This design was run with modified .lib files in place of the original ASAP7 PDK's. Gate delays, capacitances and power were changed (see the excerpt below), so these are not the results of the original ASAP7. The PDK's .lef, .gds and wire RC files are unchanged.

File: src/rtl/fnd_display_scheduler.sv
// Produces the packed-BCD word for the 8-digit FND: periodic speed sampling with a
// bit-serial double-dabble converter, pre-empted by a level-sensitive override source.
module fnd_display_scheduler #(
   parameter int unsigned CLK_FREQ  = 1_000,
   parameter int unsigned UPDATE_HZ = 10
) (
   input  logic        clk,
   input  logic        rst_n,
   input  logic [26:0] speed_bin,
   input  logic        ovr_req,
   input  logic [31:0] ovr_value,
   output logic [31:0] value,
   output logic        value_upd,
   output logic        busy,
   output logic        src_ovr,
   output logic        sat
);

   localparam int unsigned UpdateCnt =
      (UPDATE_HZ == 0) ? 1 : (CLK_FREQ + UPDATE_HZ - 1) / UPDATE_HZ;
   localparam int unsigned TickW = (UpdateCnt > 1) ? $clog2(UpdateCnt) : 1;
   localparam logic [26:0] SpeedMax = 27'd99_999_999;

   typedef enum logic [1:0] {StIdle, StShift, StDone} state_e;

   state_e            state_q, state_d;
   logic [TickW-1:0]  tick_cnt_q, tick_cnt_d;
   logic [26:0]       bin_sh_q, bin_sh_d;
   logic [31:0]       bcd_q, bcd_d, bcd_adj;
   logic [4:0]        bitcnt_q, bitcnt_d;
   logic              sat_nx_q, sat_nx_d;
   logic [31:0]       value_q, value_d;
   logic              value_upd_q, value_upd_d;
   logic              src_ovr_q, src_ovr_d;
   logic              sat_q, sat_d;
   logic              tick;
   logic              over_max;

   assign tick       = (tick_cnt_q == TickW'(UpdateCnt - 1));
   assign tick_cnt_d = tick ? '0 : tick_cnt_q + 1'b1;
   assign over_max   = (speed_bin > SpeedMax);

   always_comb begin
      bcd_adj = '0;
      for (int i = 0; i < 8; i++) begin
         bcd_adj[i*4 +: 4] = (bcd_q[i*4 +: 4] >= 4'd5) ? bcd_q[i*4 +: 4] + 4'd3
                                                       : bcd_q[i*4 +: 4];
      end
   end

   always_comb begin
      state_d     = state_q;
      bin_sh_d    = bin_sh_q;
      bcd_d       = bcd_q;
      bitcnt_d    = bitcnt_q;
      sat_nx_d    = sat_nx_q;
      value_d     = value_q;
      value_upd_d = 1'b0;
      src_ovr_d   = src_ovr_q;
      sat_d       = sat_q;
      if (ovr_req) begin
         // Override aborts any conversion; only a changed word (or source switch) re-strobes.
         state_d = StIdle;
         if ((value_q != ovr_value) || !src_ovr_q) begin
            value_d     = ovr_value;
            src_ovr_d   = 1'b1;
            sat_d       = 1'b0;
            value_upd_d = 1'b1;
         end
      end else begin
         unique case (state_q)
            StIdle: begin
               if (tick) begin
                  state_d  = StShift;
                  sat_nx_d = over_max;
                  bin_sh_d = over_max ? SpeedMax : speed_bin;
                  bcd_d    = '0;
                  bitcnt_d = 5'd27;
               end
            end
            StShift: begin
               {bcd_d, bin_sh_d} = {bcd_adj[30:0], bin_sh_q, 1'b0};
               bitcnt_d          = bitcnt_q - 5'd1;
               if (bitcnt_q == 5'd1) state_d = StDone;
            end
            StDone: begin
               state_d     = StIdle;
               value_d     = bcd_q;
               sat_d       = sat_nx_q;
               src_ovr_d   = 1'b0;
               value_upd_d = 1'b1;
            end
            default: state_d = StIdle;
         endcase
      end
   end

   always_ff @(posedge clk or negedge rst_n) begin
      if (!rst_n) begin
         state_q     <= StIdle;
         tick_cnt_q  <= '0;
         bin_sh_q    <= '0;
         bcd_q       <= '0;
         bitcnt_q    <= '0;
         sat_nx_q    <= 1'b0;
         value_q     <= '0;
         value_upd_q <= 1'b0;
         src_ovr_q   <= 1'b0;
         sat_q       <= 1'b0;
      end else begin
         state_q     <= state_d;
         tick_cnt_q  <= tick_cnt_d;
         bin_sh_q    <= bin_sh_d;
         bcd_q       <= bcd_d;
         bitcnt_q    <= bitcnt_d;
         sat_nx_q    <= sat_nx_d;
         value_q     <= value_d;
         value_upd_q <= value_upd_d;
         src_ovr_q   <= src_ovr_d;
         sat_q       <= sat_d;
      end
   end

   assign value     = value_q;
   assign value_upd = value_upd_q;
   assign busy      = (state_q != StIdle);
   assign src_ovr   = src_ovr_q;
   assign sat       = sat_q;

endmodule

File: config.mk
export PLATFORM = asap7
export DESIGN_NAME = fnd_display_scheduler
export DESIGN_NICKNAME = d
export VERILOG_FILES = /design/src/rtl/fnd_display_scheduler.sv
export SDC_FILE = /design/constraint.sdc
export NUM_CORES = 1
export LEC_CHECK = 0
export BUFFER_PORTS_ARGS = -buffer_cell BUFx2_ASAP7_75t_R
export CAP_MARGIN = 20
export CORE_AREA = 2 2 17.3 17.5
export CORNER = TC
export CTS_BUF_LIST = BUFx16f_ASAP7_75t_R
export CTS_CLUSTER_SIZE = 14
export DETAILED_ROUTE_END_ITERATION = 16
export DIE_AREA = 0 0 19.3 19.5
export GPL_TIMING_DRIVEN = 0
export PLACE_DENSITY_LB_ADDON = 0.1
export SKIP_LAST_GASP = 1
export SLEW_MARGIN = 0
export SYNTH_ARGS = -nofsm -noshare
export SYNTH_HDL_FRONTEND = slang
export SYNTH_SLANG_ARGS = --single-unit
export TC_NLDM_LIB_FILES = /design/modified/asap7sc7p5t_AO_RVT_TT_nldm_211120.lib /design/modified/asap7sc7p5t_INVBUF_RVT_TT_nldm_220122.lib /design/modified/asap7sc7p5t_OA_RVT_TT_nldm_211120.lib /design/modified/asap7sc7p5t_SIMPLE_RVT_TT_nldm_211120.lib /design/modified/asap7sc7p5t_SEQ_RVT_TT_nldm_220123.lib
File: constraint.sdc
# times in ps, capacitances in fF
create_clock -name clk -period 380 [get_ports clk]
set_input_delay 76 -clock clk [delete_from_list [all_inputs] [get_ports clk]]
set_output_delay 76 -clock clk [all_outputs]
set_load 2 [all_outputs]
File: asap7_excerpts/config.mk
# Excerpt of asap7/config.mk
# A value set with ?= is a default, which the design's own settings replace.
export DONT_USE_CELLS          = *x1p*_ASAP7* *xp*_ASAP7*
export DONT_USE_CELLS          += SDF* ICG*
export IO_PLACER_H             ?= M4
export IO_PLACER_V             ?= M5
export MIN_ROUTING_LAYER       ?= M2
export MIN_CLK_ROUTING_LAYER   ?= M4
export MAX_ROUTING_LAYER       ?= M7
File: asap7_excerpts/tech.lef
# Excerpt of asap7/lef/asap7_tech_1x_201209.lef
LAYER M1
  TYPE ROUTING ;
  DIRECTION VERTICAL ;
  PITCH 0.036 ;
  WIDTH 0.018 ;
END M1
LAYER M2
  TYPE ROUTING ;
  DIRECTION HORIZONTAL ;
  WIDTH 0.018 ;
  PITCH 0.045 0.036 ;
END M2
LAYER M3
  TYPE ROUTING ;
  DIRECTION VERTICAL ;
  PITCH 0.036 ;
  WIDTH 0.018 ;
END M3
LAYER M4
  TYPE ROUTING ;
  DIRECTION HORIZONTAL ;
  PITCH 0.048 ;
  WIDTH 0.024 ;
END M4
LAYER M5
  TYPE ROUTING ;
  DIRECTION VERTICAL ;
  PITCH 0.048 ;
  WIDTH 0.024 ;
END M5
LAYER M6
  TYPE ROUTING ;
  DIRECTION HORIZONTAL ;
  PITCH 0.064 ;
  WIDTH 0.032 ;
END M6
LAYER M7
  TYPE ROUTING ;
  DIRECTION VERTICAL ;
  PITCH 0.064 ;
  WIDTH 0.032 ;
  TYPE ROUTING ;
  DIRECTION VERTICAL ;
END M7
# Excerpt of asap7/lef/asap7sc7p5t_28_R_1x_220121a.lef
SITE asap7sc7p5t
  CLASS CORE ;
  SIZE 0.054 BY 0.270 ;
END asap7sc7p5t
File: asap7_excerpts/setRC.tcl
# Excerpt of asap7/setRC.tcl
# Resistance in kohm and capacitance in fF, per um of wire. Final timing uses extracted values instead.
set_layer_rc -layer M2 -resistance 4.62311E-02 -capacitance 1.84542E-01
set_layer_rc -layer M3 -resistance 3.63251E-02 -capacitance 1.53955E-01
set_layer_rc -layer M4 -resistance 2.03083E-02 -capacitance 1.89434E-01
set_layer_rc -layer M5 -resistance 1.93005E-02 -capacitance 1.71593E-01
set_layer_rc -layer M6 -resistance 1.18619E-02 -capacitance 1.76146E-01
set_layer_rc -layer M7 -resistance 1.25311E-02 -capacitance 1.47030E-01
set_wire_rc -signal -resistance 3.23151E-02 -capacitance 1.73323E-01
set_wire_rc -clock -resistance 5.13971E-02 -capacitance 1.44549E-01
File: asap7_excerpts/modified/cells.lib
/* modified .lib (not the original values) */
/* Excerpt of the modified library that the flow read. Cells: for some kinds of gate, the type with
   the most total area after synthesis. It also covers part of the worst setup path after synthesis.
   Some of that path's arcs have their delay table, with only the index points near the path's slews
   and loads. Where several tables fit an arc's edges, the slowest sets its delay; tables that set
   no delay on this path are left out. The other tables are samples, cut to their first index
   points. All files have the units and conditions of the first. Everything else is left out. */
/* /design/modified/asap7sc7p5t_AO_RVT_TT_nldm_211120.lib (modified) */
library (asap7sc7p5t_AO_RVT_TT_nldm_211120) {
  delay_model : table_lookup;
  capacitive_load_unit (1,ff);
  leakage_power_unit : "1pW";
  time_unit : "1ps";
  voltage_unit : "1V";
  input_threshold_pct_fall : 50;
  input_threshold_pct_rise : 50;
  nom_voltage : 0.7;
  output_threshold_pct_fall : 50;
  output_threshold_pct_rise : 50;
  slew_lower_threshold_pct_fall : 10;
  slew_lower_threshold_pct_rise : 10;
  slew_upper_threshold_pct_fall : 90;
  slew_upper_threshold_pct_rise : 90;
  lu_table_template (delay_template_7x7_x1) {
    variable_1 : input_net_transition;
    variable_2 : total_output_net_capacitance;
  }
  cell (AO21x1_ASAP7_75t_R) {
    area : 0.08748;
    leakage_power () {
      value : 77.6531;
    }
    pin (Y) {
      direction : output;
      function : "(A1 * A2) + (B)";
      timing () {
        related_pin : "A1";
        timing_sense : positive_unate;
        timing_type : combinational;
        cell_rise (delay_template_7x7_x1) {
          index_1 ("5, 10");
          index_2 ("0.72, 1.44, 2.88");
          values ( \
            "14.6408, 17.5144, 22.7361", \
            "15.6136, 18.4858, 23.7027" \
          );
        }
      }
    }
    pin (A1) {
      direction : input;
      capacitance : 0.683911;
      rise_capacitance : 0.683911;
      fall_capacitance : 0.673399;
    }
    pin (A2) {
      direction : input;
      capacitance : 0.701125;
      rise_capacitance : 0.701125;
      fall_capacitance : 0.70062;
    }
    pin (B) {
      direction : input;
      capacitance : 0.702007;
      rise_capacitance : 0.694347;
      fall_capacitance : 0.702007;
    }
  }
}
/* /design/modified/asap7sc7p5t_INVBUF_RVT_TT_nldm_220122.lib (modified) */
library (asap7sc7p5t_INVBUF_RVT_TT_nldm_211120) {
  lu_table_template (delay_template_7x7_x1) {
    variable_1 : input_net_transition;
    variable_2 : total_output_net_capacitance;
  }
  cell (BUFx2_ASAP7_75t_R) {
    area : 0.0729;
    leakage_power () {
      value : 80.4913;
    }
    pin (Y) {
      direction : output;
      function : "A";
    }
    pin (A) {
      direction : input;
      capacitance : 0.769362;
      rise_capacitance : 0.769362;
      fall_capacitance : 0.769291;
    }
  }
  cell (BUFx6f_ASAP7_75t_R) {
    area : 0.1458;
    pin (Y) {
      direction : output;
      function : "A";
      timing () {
        related_pin : "A";
        timing_sense : positive_unate;
        timing_type : combinational;
        cell_fall (delay_template_7x7_x1) {
          index_1 ("20, 40, 80");
          index_2 ("11.52, 23.04");
          values ( \
            "34.8758, 43.4588", \
            "42.8813, 51.5347", \
            "53.9836, 62.8612" \
          );
        }
      }
    }
    pin (A) {
      direction : input;
      capacitance : 1.73213;
      rise_capacitance : 1.73043;
      fall_capacitance : 1.73213;
    }
  }
  cell (INVx1_ASAP7_75t_R) {
    area : 0.04374;
    leakage_power () {
      value : 35.2996;
    }
    pin (Y) {
      direction : output;
      function : "!A";
      timing () {
        related_pin : "A";
        timing_sense : negative_unate;
        timing_type : combinational;
        cell_rise (delay_template_7x7_x1) {
          index_1 ("5, 10, 20");
          index_2 ("0.72, 1.44");
          values ( \
            "8.84115, 12.5968", \
            "11.1352, 14.8684", \
            "14.8393, 19.5438" \
          );
        }
      }
    }
    pin (A) {
      direction : input;
      capacitance : 0.867899;
      rise_capacitance : 0.867899;
      fall_capacitance : 0.867506;
    }
  }
}
/* /design/modified/asap7sc7p5t_OA_RVT_TT_nldm_211120.lib (modified) */
library (asap7sc7p5t_OA_RVT_TT_nldm_211120) {
  lu_table_template (delay_template_7x7_x1) {
    variable_1 : input_net_transition;
    variable_2 : total_output_net_capacitance;
  }
  power_lut_template (power_template_7x7_x1) {
    variable_1 : input_transition_time;
    variable_2 : total_output_net_capacitance;
  }
  cell (OA211x2_ASAP7_75t_R) {
    area : 0.11664;
    leakage_power () {
      value : 98.2365;
    }
    pin (Y) {
      direction : output;
      function : "(A1 * B * C) + (A2 * B * C)";
      timing () {
        related_pin : "C";
        timing_sense : positive_unate;
        timing_type : combinational;
        when : "(A1 * A2 * B)";
        cell_fall (delay_template_7x7_x1) {
          index_1 ("10, 20, 40");
          index_2 ("1.44, 2.88, 5.76");
          values ( \
            "32.8507, 36.3174, 41.7915", \
            "35.7884, 39.2514, 44.7001", \
            "42.3079, 45.7658, 51.2479" \
          );
        }
      }
      internal_power () {
        related_pin : "C";
        when : "(!A1 * A2 * B)";
        rise_power (power_template_7x7_x1) {
          index_1 ("5, 10, 20");
          index_2 ("1.44, 2.88, 5.76");
          values ( \
            "0.178802, 0.184675, 0.192179", \
            "0.176929, 0.182935, 0.190954", \
            "0.175595, 0.18114, 0.188677" \
          );
        }
      }
    }
    pin (A1) {
      direction : input;
      capacitance : 0.522258;
      rise_capacitance : 0.516942;
      fall_capacitance : 0.522258;
    }
    pin (A2) {
      direction : input;
      capacitance : 0.553092;
      rise_capacitance : 0.552817;
      fall_capacitance : 0.553092;
    }
    pin (B) {
      direction : input;
      capacitance : 0.421379;
      rise_capacitance : 0.421379;
      fall_capacitance : 0.414677;
    }
    pin (C) {
      direction : input;
      capacitance : 0.432766;
      rise_capacitance : 0.432766;
      fall_capacitance : 0.423566;
    }
  }
}
/* /design/modified/asap7sc7p5t_SIMPLE_RVT_TT_nldm_211120.lib (modified) */
library (asap7sc7p5t_SIMPLE_RVT_TT_nldm_211120) {
  lu_table_template (delay_template_7x7_x1) {
    variable_1 : input_net_transition;
    variable_2 : total_output_net_capacitance;
  }
  power_lut_template (power_template_7x7_x1) {
    variable_1 : input_transition_time;
    variable_2 : total_output_net_capacitance;
  }
  cell (AND3x1_ASAP7_75t_R) {
    area : 0.08748;
    leakage_power () {
      value : 66.5016;
    }
    pin (Y) {
      direction : output;
      function : "(A * B * C)";
      timing () {
        related_pin : "A";
        timing_sense : positive_unate;
        timing_type : combinational;
        cell_rise (delay_template_7x7_x1) {
          index_1 ("5, 10");
          index_2 ("0.72, 1.44, 2.88");
          values ( \
            "22.9984, 26.9699, 33.7619", \
            "24.359, 28.3801, 35.0942" \
          );
        }
      }
      internal_power () {
        related_pin : "C";
        rise_power (power_template_7x7_x1) {
          index_1 ("5, 10, 20");
          index_2 ("0.72, 1.44");
          values ( \
            "0.105765, 0.110378", \
            "0.102287, 0.106689", \
            "0.0971594, 0.101153" \
          );
        }
      }
    }
    pin (A) {
      direction : input;
      capacitance : 0.713604;
      rise_capacitance : 0.712813;
      fall_capacitance : 0.713604;
    }
    pin (B) {
      direction : input;
      capacitance : 0.669148;
      rise_capacitance : 0.669148;
      fall_capacitance : 0.654732;
    }
    pin (C) {
      direction : input;
      capacitance : 0.668271;
      rise_capacitance : 0.668271;
      fall_capacitance : 0.652525;
    }
  }
  cell (NAND2x1_ASAP7_75t_R) {
    area : 0.08748;
    leakage_power () {
      value : 41.056;
    }
    pin (Y) {
      direction : output;
      function : "(!A) + (!B)";
      timing () {
        related_pin : "A";
        timing_sense : negative_unate;
        timing_type : combinational;
        cell_rise (delay_template_7x7_x1) {
          index_1 ("5, 10");
          index_2 ("0.72, 1.44, 2.88");
          values ( \
            "11.8299, 15.2091, 21.8", \
            "13.7854, 17.2756, 23.8445" \
          );
        }
      }
    }
    pin (A) {
      direction : input;
      capacitance : 1.51498;
      rise_capacitance : 1.51498;
      fall_capacitance : 1.45958;
    }
    pin (B) {
      direction : input;
      capacitance : 1.51521;
      rise_capacitance : 1.51293;
      fall_capacitance : 1.51521;
    }
  }
  cell (NOR2x1_ASAP7_75t_R) {
    area : 0.08748;
    leakage_power () {
      value : 34.4664;
    }
    pin (Y) {
      direction : output;
      function : "(!A * !B)";
      timing () {
        related_pin : "A";
        timing_sense : negative_unate;
        timing_type : combinational;
        cell_rise (delay_template_7x7_x1) {
          index_1 ("5, 10");
          index_2 ("0.72, 1.44");
          values ( \
            "8.16661, 10.6354", \
            "9.48967, 11.9779" \
          );
        }
      }
    }
    pin (A) {
      direction : input;
      capacitance : 1.30177;
      rise_capacitance : 1.25287;
      fall_capacitance : 1.30177;
    }
    pin (B) {
      direction : input;
      capacitance : 1.32233;
      rise_capacitance : 1.32233;
      fall_capacitance : 1.31912;
    }
  }
  cell (OR4x1_ASAP7_75t_R) {
    area : 0.10206;
    leakage_power () {
      value : 50.6313;
    }
    pin (Y) {
      direction : output;
      function : "(A) + (B) + (C) + (D)";
      timing () {
        related_pin : "D";
        timing_sense : positive_unate;
        timing_type : combinational;
        cell_fall (delay_template_7x7_x1) {
          index_1 ("10, 20");
          index_2 ("0.72, 1.44");
          values ( \
            "41.4531, 45.9171", \
            "43.5039, 47.9909" \
          );
        }
      }
    }
    pin (A) {
      direction : input;
      capacitance : 0.876377;
      rise_capacitance : 0.876377;
      fall_capacitance : 0.870972;
    }
    pin (B) {
      direction : input;
      capacitance : 0.811227;
      rise_capacitance : 0.795379;
      fall_capacitance : 0.811227;
    }
    pin (C) {
      direction : input;
      capacitance : 0.805232;
      rise_capacitance : 0.789433;
      fall_capacitance : 0.805232;
    }
    pin (D) {
      direction : input;
      capacitance : 0.833831;
      rise_capacitance : 0.815544;
      fall_capacitance : 0.833831;
    }
  }
  cell (TIEHIx1_ASAP7_75t_R) {
    area : 0.04374;
    leakage_power () {
      value : 0.377038;
    }
    pin (H) {
      direction : output;
      function : "1";
    }
  }
  cell (XNOR2x1_ASAP7_75t_R) {
    area : 0.17496;
    pin (Y) {
      direction : output;
      function : "(A * B) + (!A * !B)";
      timing () {
        related_pin : "B";
        timing_sense : positive_unate;
        timing_type : combinational;
        when : "A";
        cell_fall (delay_template_7x7_x1) {
          index_1 ("5, 10");
          index_2 ("0.72, 1.44");
          values ( \
            "12.8395, 14.6523", \
            "14.1903, 15.9816" \
          );
        }
      }
    }
    pin (A) {
      direction : input;
      capacitance : 1.7171;
      rise_capacitance : 1.67959;
      fall_capacitance : 1.7171;
    }
    pin (B) {
      direction : input;
      capacitance : 1.71348;
      rise_capacitance : 1.70115;
      fall_capacitance : 1.71348;
    }
  }
  cell (XNOR2x2_ASAP7_75t_R) {
    area : 0.16038;
    leakage_power () {
      value : 153.749;
    }
    pin (Y) {
      direction : output;
      function : "(A * B) + (!A * !B)";
    }
    pin (A) {
      direction : input;
      capacitance : 1.0991;
      rise_capacitance : 1.09428;
      fall_capacitance : 1.0991;
    }
    pin (B) {
      direction : input;
      capacitance : 1.06259;
      rise_capacitance : 1.06259;
      fall_capacitance : 0.94442;
    }
  }
}
/* /design/modified/asap7sc7p5t_SEQ_RVT_TT_nldm_220123.lib (modified) */
library (asap7sc7p5t_SEQ_RVT_TT_nldm_220123) {
  lu_table_template (delay_template_7x7) {
    variable_1 : input_net_transition;
    variable_2 : total_output_net_capacitance;
  }
  power_lut_template (passive_power_template_7x1) {
    variable_1 : input_transition_time;
  }
  cell (DFFASRHQNx1_ASAP7_75t_R) {
    area : 0.37908;
    leakage_power () {
      value : 158.705;
    }
    pin (QN) {
      direction : output;
      function : "IQN";
      timing () {
        related_pin : "CLK";
        timing_sense : non_unate;
        timing_type : rising_edge;
        cell_rise (delay_template_7x7) {
          index_1 ("5, 10");
          index_2 ("0.72, 1.44");
          values ( \
            "47.1831, 51.9548", \
            "48.7698, 53.54" \
          );
        }
      }
    }
    pin (CLK) {
      direction : input;
      capacitance : 0.476786;
      rise_capacitance : 0.476786;
      fall_capacitance : 0.474929;
      internal_power () {
        when : "(!D * !RESETN * !SETN * !QN)";
        rise_power (passive_power_template_7x1) {
          index_1 ("5, 10, 20");
          values ( \
            "0.165549, 0.163747, 0.160721" \
          );
        }
      }
    }
    pin (D) {
      direction : input;
      capacitance : 0.578529;
      rise_capacitance : 0.578529;
      fall_capacitance : 0.575518;
    }
    pin (RESETN) {
      direction : input;
      capacitance : 0.761984;
      rise_capacitance : 0.761984;
      fall_capacitance : 0.759444;
    }
    pin (SETN) {
      direction : input;
      capacitance : 1.11183;
      rise_capacitance : 1.10956;
      fall_capacitance : 1.11183;
    }
    ff (IQN,IQNN) {
      clear : "!SETN";
      clocked_on : "CLK";
      next_state : "!D";
      preset : "!RESETN";
    }
  }
}
Results with the modified .lib:
Cells and area after synthesis, for the excerpt's cell types
{"lib_cell": "DFFASRHQNx1", "count": 109, "area_um2": 41.320}
{"lib_cell": "AND3x1", "count": 56, "area_um2": 4.899}
{"lib_cell": "OA211x2", "count": 41, "area_um2": 4.782}
{"lib_cell": "NOR2x1", "count": 48, "area_um2": 4.199}
{"lib_cell": "OR4x1", "count": 39, "area_um2": 3.980}
{"lib_cell": "BUFx2", "count": 53, "area_um2": 3.864}
{"lib_cell": "AO21x1", "count": 42, "area_um2": 3.674}
{"lib_cell": "INVx1", "count": 77, "area_um2": 3.368}
{"lib_cell": "XNOR2x2", "count": 21, "area_um2": 3.368}
{"lib_cell": "NAND2x1", "count": 27, "area_um2": 2.362}
{"lib_cell": "XNOR2x1", "count": 4, "area_um2": 0.700}
{"lib_cell": "BUFx6f", "count": 1, "area_um2": 0.146}
{"lib_cell": "TIEHIx1", "count": 1, "area_um2": 0.044}
{"lib_cell": "types not in the excerpt (20)", "count": 237, "area_um2": 26.754}
{"lib_cell": "total", "count": 756, "area_um2": 103.460}

Slew, load and delay along the worst setup path after synthesis
Ideal clock, no wire load.
{"block": "synth_path_start", "path_kind": "in2reg", "input_arrival_ps": 76.0}
{"lib_cell": "XNOR2x1", "arc": "B to Y", "edges": "fall to fall", "in_slew_ps": 0.0, "fanout": 1, "load_fF": 0.83, "arc_delay_ps": 11.8, "out_arrival_ps": 87.8}
{"lib_cell": "OR4x1", "arc": "D to Y", "edges": "fall to fall", "in_slew_ps": 10.7, "fanout": 1, "load_fF": 0.74, "arc_delay_ps": 41.7, "out_arrival_ps": 129.5}
{"lib_cell": "OR5x1", "arc": "E to Y", "edges": "fall to fall", "in_slew_ps": 15.6, "fanout": 1, "load_fF": 0.76, "arc_delay_ps": 52.6, "out_arrival_ps": 182.1}
{"lib_cell": "OR5x1", "arc": "A to Y", "edges": "fall to fall", "in_slew_ps": 18.1, "fanout": 1, "load_fF": 1.73, "arc_delay_ps": 49.8, "out_arrival_ps": 232.0}
{"lib_cell": "BUFx6f", "arc": "A to Y", "edges": "fall to fall", "in_slew_ps": 26.0, "fanout": 7, "load_fF": 13.93, "arc_delay_ps": 39.1, "out_arrival_ps": 271.0}
{"lib_cell": "BUFx12f", "arc": "A to Y", "edges": "fall to fall", "in_slew_ps": 26.6, "fanout": 10, "load_fF": 8.34, "arc_delay_ps": 31.6, "out_arrival_ps": 302.6}
{"lib_cell": "OR4x1", "arc": "D to Y", "edges": "fall to fall", "in_slew_ps": 13.6, "fanout": 1, "load_fF": 0.42, "arc_delay_ps": 40.4, "out_arrival_ps": 342.9}
{"lib_cell": "OA211x2", "arc": "C to Y", "edges": "fall to fall", "in_slew_ps": 13.5, "fanout": 1, "load_fF": 0.58, "arc_delay_ps": 31.8, "out_arrival_ps": 374.7}
{"block": "synth_path_end", "arrival_time_ps": 374.7, "t_required_ps": 372.0, "slack_ps": -2.8}

Results with the modified .lib:
==> results.sh <==
export IMPL_port_buffers=96
export IMPL_antenna_cells=0
export IMPL_htree_levels=3
export IMPL_placed_area_um2=119
export IMPL_synth_compound_area_share_pct=22.4
export IMPL_final_common_cell="BUFx2"
export IMPL_grt_first_pass_wirelength_mm=3.94
export IMPL_synthAdderAreaFrac_pct=0
export IMPL_synth_xor_area_share_pct=4.71
export IMPL_final_cell_mix="145 x BUFx2, 109 x DFFASRHQNx1, 109 x TIEHIx1, 80 x INVx1, 56 x AND3x1"
export IMPL_cp_required_ps=443
export IMPL_cp_arrival_ps=462
export IMPL_n_fill_cell=1323
export IMPL_dr_wl_m4_um=254
export IMPL_reg2reg_depth=8
export IMPL_hpwl_mm=1.99
export IMPL_core_area_um2=230
export IMPL_vias=8032
export IMPL_setup_viol=32
export IMPL_min_period_ps=400
export IMPL_violations="setup timing"
export IMPL_hold_buffers=0
export IMPL_dieArea_um2=376
export IMPL_m3_usage_pct=15.7
export IMPL_dr_pass1_iters=4
export IMPL_ys_flop_type="DFFASRHQNx1"
export IMPL_max_freq_mhz=2500
export IMPL_path_max_fanout=10
export IMPL_grt_max_degree=43
export IMPL_worstMarginPinSlew_ps=122
export IMPL_netlist_area_um2=103
export IMPL_status="finished, violations left"
export IMPL_power_uw=715
export IMPL_nNetsFinal=1039
export IMPL_clk_latency_ps=73
export IMPL_ys_warn_count=1
export IMPL_cts_made_buffers=9
export IMPL_antenna_left=0
export IMPL_setup_tns_ps=-485
export IMPL_cp_end_kind="flip-flop"
export IMPL_relSlewSlack_pct=62.0
export IMPL_rows=56
export IMPL_synth_simple_gate_area_share_pct=24.6
export IMPL_drive_gt1_share_pct=33.7
export IMPL_gp_congestion=0.577
export IMPL_ys_seq_area_share_pct=39.9
export IMPL_gr_max_usage_layer="M2"
export IMPL_slew_violations=0
export IMPL_clkSinkCount=109
export IMPL_power_density_nw_per_um2=5770
export IMPL_grt_overflow=0
export IMPL_wl_per_cell_um=2.40
export IMPL_rsz0062_at_grt="true"
export IMPL_multi_input_area_um2=53.6
export IMPL_synthArstFlopShare_pct=100
export IMPL_ff_latch_area_um2=41.3
export IMPL_root_buffer="BUFx16f"
export IMPL_start_kind="flip-flop"
export IMPL_wl_mm=2.62
export IMPL_final_cell_area_um2=124
export IMPL_synth_seq_cells=109
export IMPL_power_leakage_uw=0.0558
export IMPL_finClkSkew_ps=7.75
export IMPL_track_usage_pct=8.21
export IMPL_hold_viol=0
export IMPL_fin_crit_sh_pct=105
export IMPL_wirelength_m2_mm=1.07
export IMPL_drt_iter0_drc=206
export IMPL_ir_drop_mv=3.27
export IMPL_grt_use_m4_pct=2.27
export IMPL_area_growth_pct=19.7
export IMPL_wl_m3_mm=1.23
export IMPL_yosys_cell_types_count=33
export IMPL_die_h_um=19.5
export IMPL_synth_cells=756
export IMPL_drv_cap=0
export IMPL_die_w_um=19.3
export IMPL_min_path_type="in2async"
export IMPL_drc=0
export IMPL_initial_core_util_pct=44.9
export IMPL_ioPinCount=98
export IMPL_grt_pass1_vias=6987
export IMPL_crit_type="reg2reg"
export IMPL_cts_buffer_depth=2
export IMPL_use_m2_pct=20.5
export IMPL_viasPerCell=7.34
export IMPL_syn_mean_instance_area_um2=0.137
export IMPL_cts_tree="built"
export IMPL_fin_ws_ps=-19.6
export IMPL_synth_comb_area_leader="simple AND/OR/NAND/NOR gates"
export IMPL_path_clk_slew_ps=19
export IMPL_hold_ws_ps=24.8
==> worst max-delay path: stages, from the launching register on <==
cell	delay, ps
DFFASRHQNx1	65
XNOR2x1	24
OR4x1	45
OR5x1	46
OR5x1	57
BUFx6f	43
BUFx12f	34
OR4x1	41
OA211x2	33
==> cell usage after synthesis (all sizes together) (5+ instances only) <==
cell type / number / area (um2)
AND2: 21 / 1.84
AND3: 56 / 4.90
AND4: 6 / 0.612
AO21: 42 / 3.67
AO22: 8 / 1.05
AO221: 11 / 1.60
AO32: 8 / 0.933
AOI22: 7 / 1.02
AOI221: 8 / 1.63
BUF: 60 / 5.06
DFFASRHQN: 109 / 41.3
INV: 79 / 3.48
NAND2: 27 / 2.36
NOR2: 48 / 4.20
OA21: 30 / 3.06
OA211: 41 / 4.78
OAI21: 16 / 1.87
OAI22: 22 / 3.21
OR2: 32 / 2.80
OR3: 43 / 3.76
OR4: 42 / 4.33
XNOR2: 25 / 4.07
XOR2: 5 / 0.802
==> final timing paths <==
path                                    from      endpoint  slack, ps
worst max-delay path               value[24]      value[3]        -20
worst min-delay path                   rst_n     value[10]         25
worst max register to register     value[24]      value[3]        -20
worst min register to register  bin_sh_q[13]  bin_sh_q[13]         51
max in group asynchronous              rst_n  bin_sh_q[15]        233
min in group clk                speed_bin[2]   bin_sh_q[2]         35
==> layout make-up <==
cell class	instances	area share (%)
multi-input combinational	507	43.3
sequential	109	33.4
timing repair buffer	102	6.74
buffer	60	4.27
tie	109	3.85
clock buffer	11	2.85
inverter	79	2.81
tap	112	2.64
clock inverter	5	0.200
==> state kept, by name (all words and copies together), names as in the netlist <==
name,cells
state_q,2
bcd_q,32
value,32
bitcnt_q,5
src_ovr,1
sat_nx_q,1
bin_sh_q,27
tick_cnt_q,7
sat,1
value_upd,1
==> power breakdown <==
| group | total [uW] | switching [uW] | internal, uW |
|---|---|---|---|
| Clock | 313 | 152 | 161 |
| Sequential | 225 | 35.9 | 189 |
| Combinational | 177 | 101 | 75.6 |
| Total | 715 | 289 | 425 |
==> what timing repair did <==
action                     4_1_cts  5_1_grt
setup endpoints to repair       31       34
setup buffers                    1        0
pin swaps                        0       15
resized for setup                7        5
gates cloned                     0        3
==> layer usage <==
layer	vias to the layer above	share of wire, %
M7	-	0
M6	0	0
M5	0	2.3
M4	52	9.7
M3	484	47
M2	4498	41
M1	2998	-
==> per-stage QoR <==
step | setup slack [ps] | cells | utilization (%)
5_1_grt | -26.4 | 1094 | 53.8
3_5_place_dp | -61.5 | 1074 | 51.8
3_3_place_gp | -62.3 | 1072 | 51.4
2_1_floorplan | 3.26 | 864 | -
6_report | -19.6 | 1094 | 53.8
4_1_cts | -18.5 | 1091 | 53.6
==> cell families (layout without fill, tap and decap cells) <==
group                     count (synthesis)  after routing
AOI/OAI and AO/OA                       196            196
DFF                                     109            109
other                                     1            109
buffers and inverters                   139            257
xor gates and xnor gates                 30             30
and+or+nand+nor                         281            281
Power figures use the tool's default switching activity.
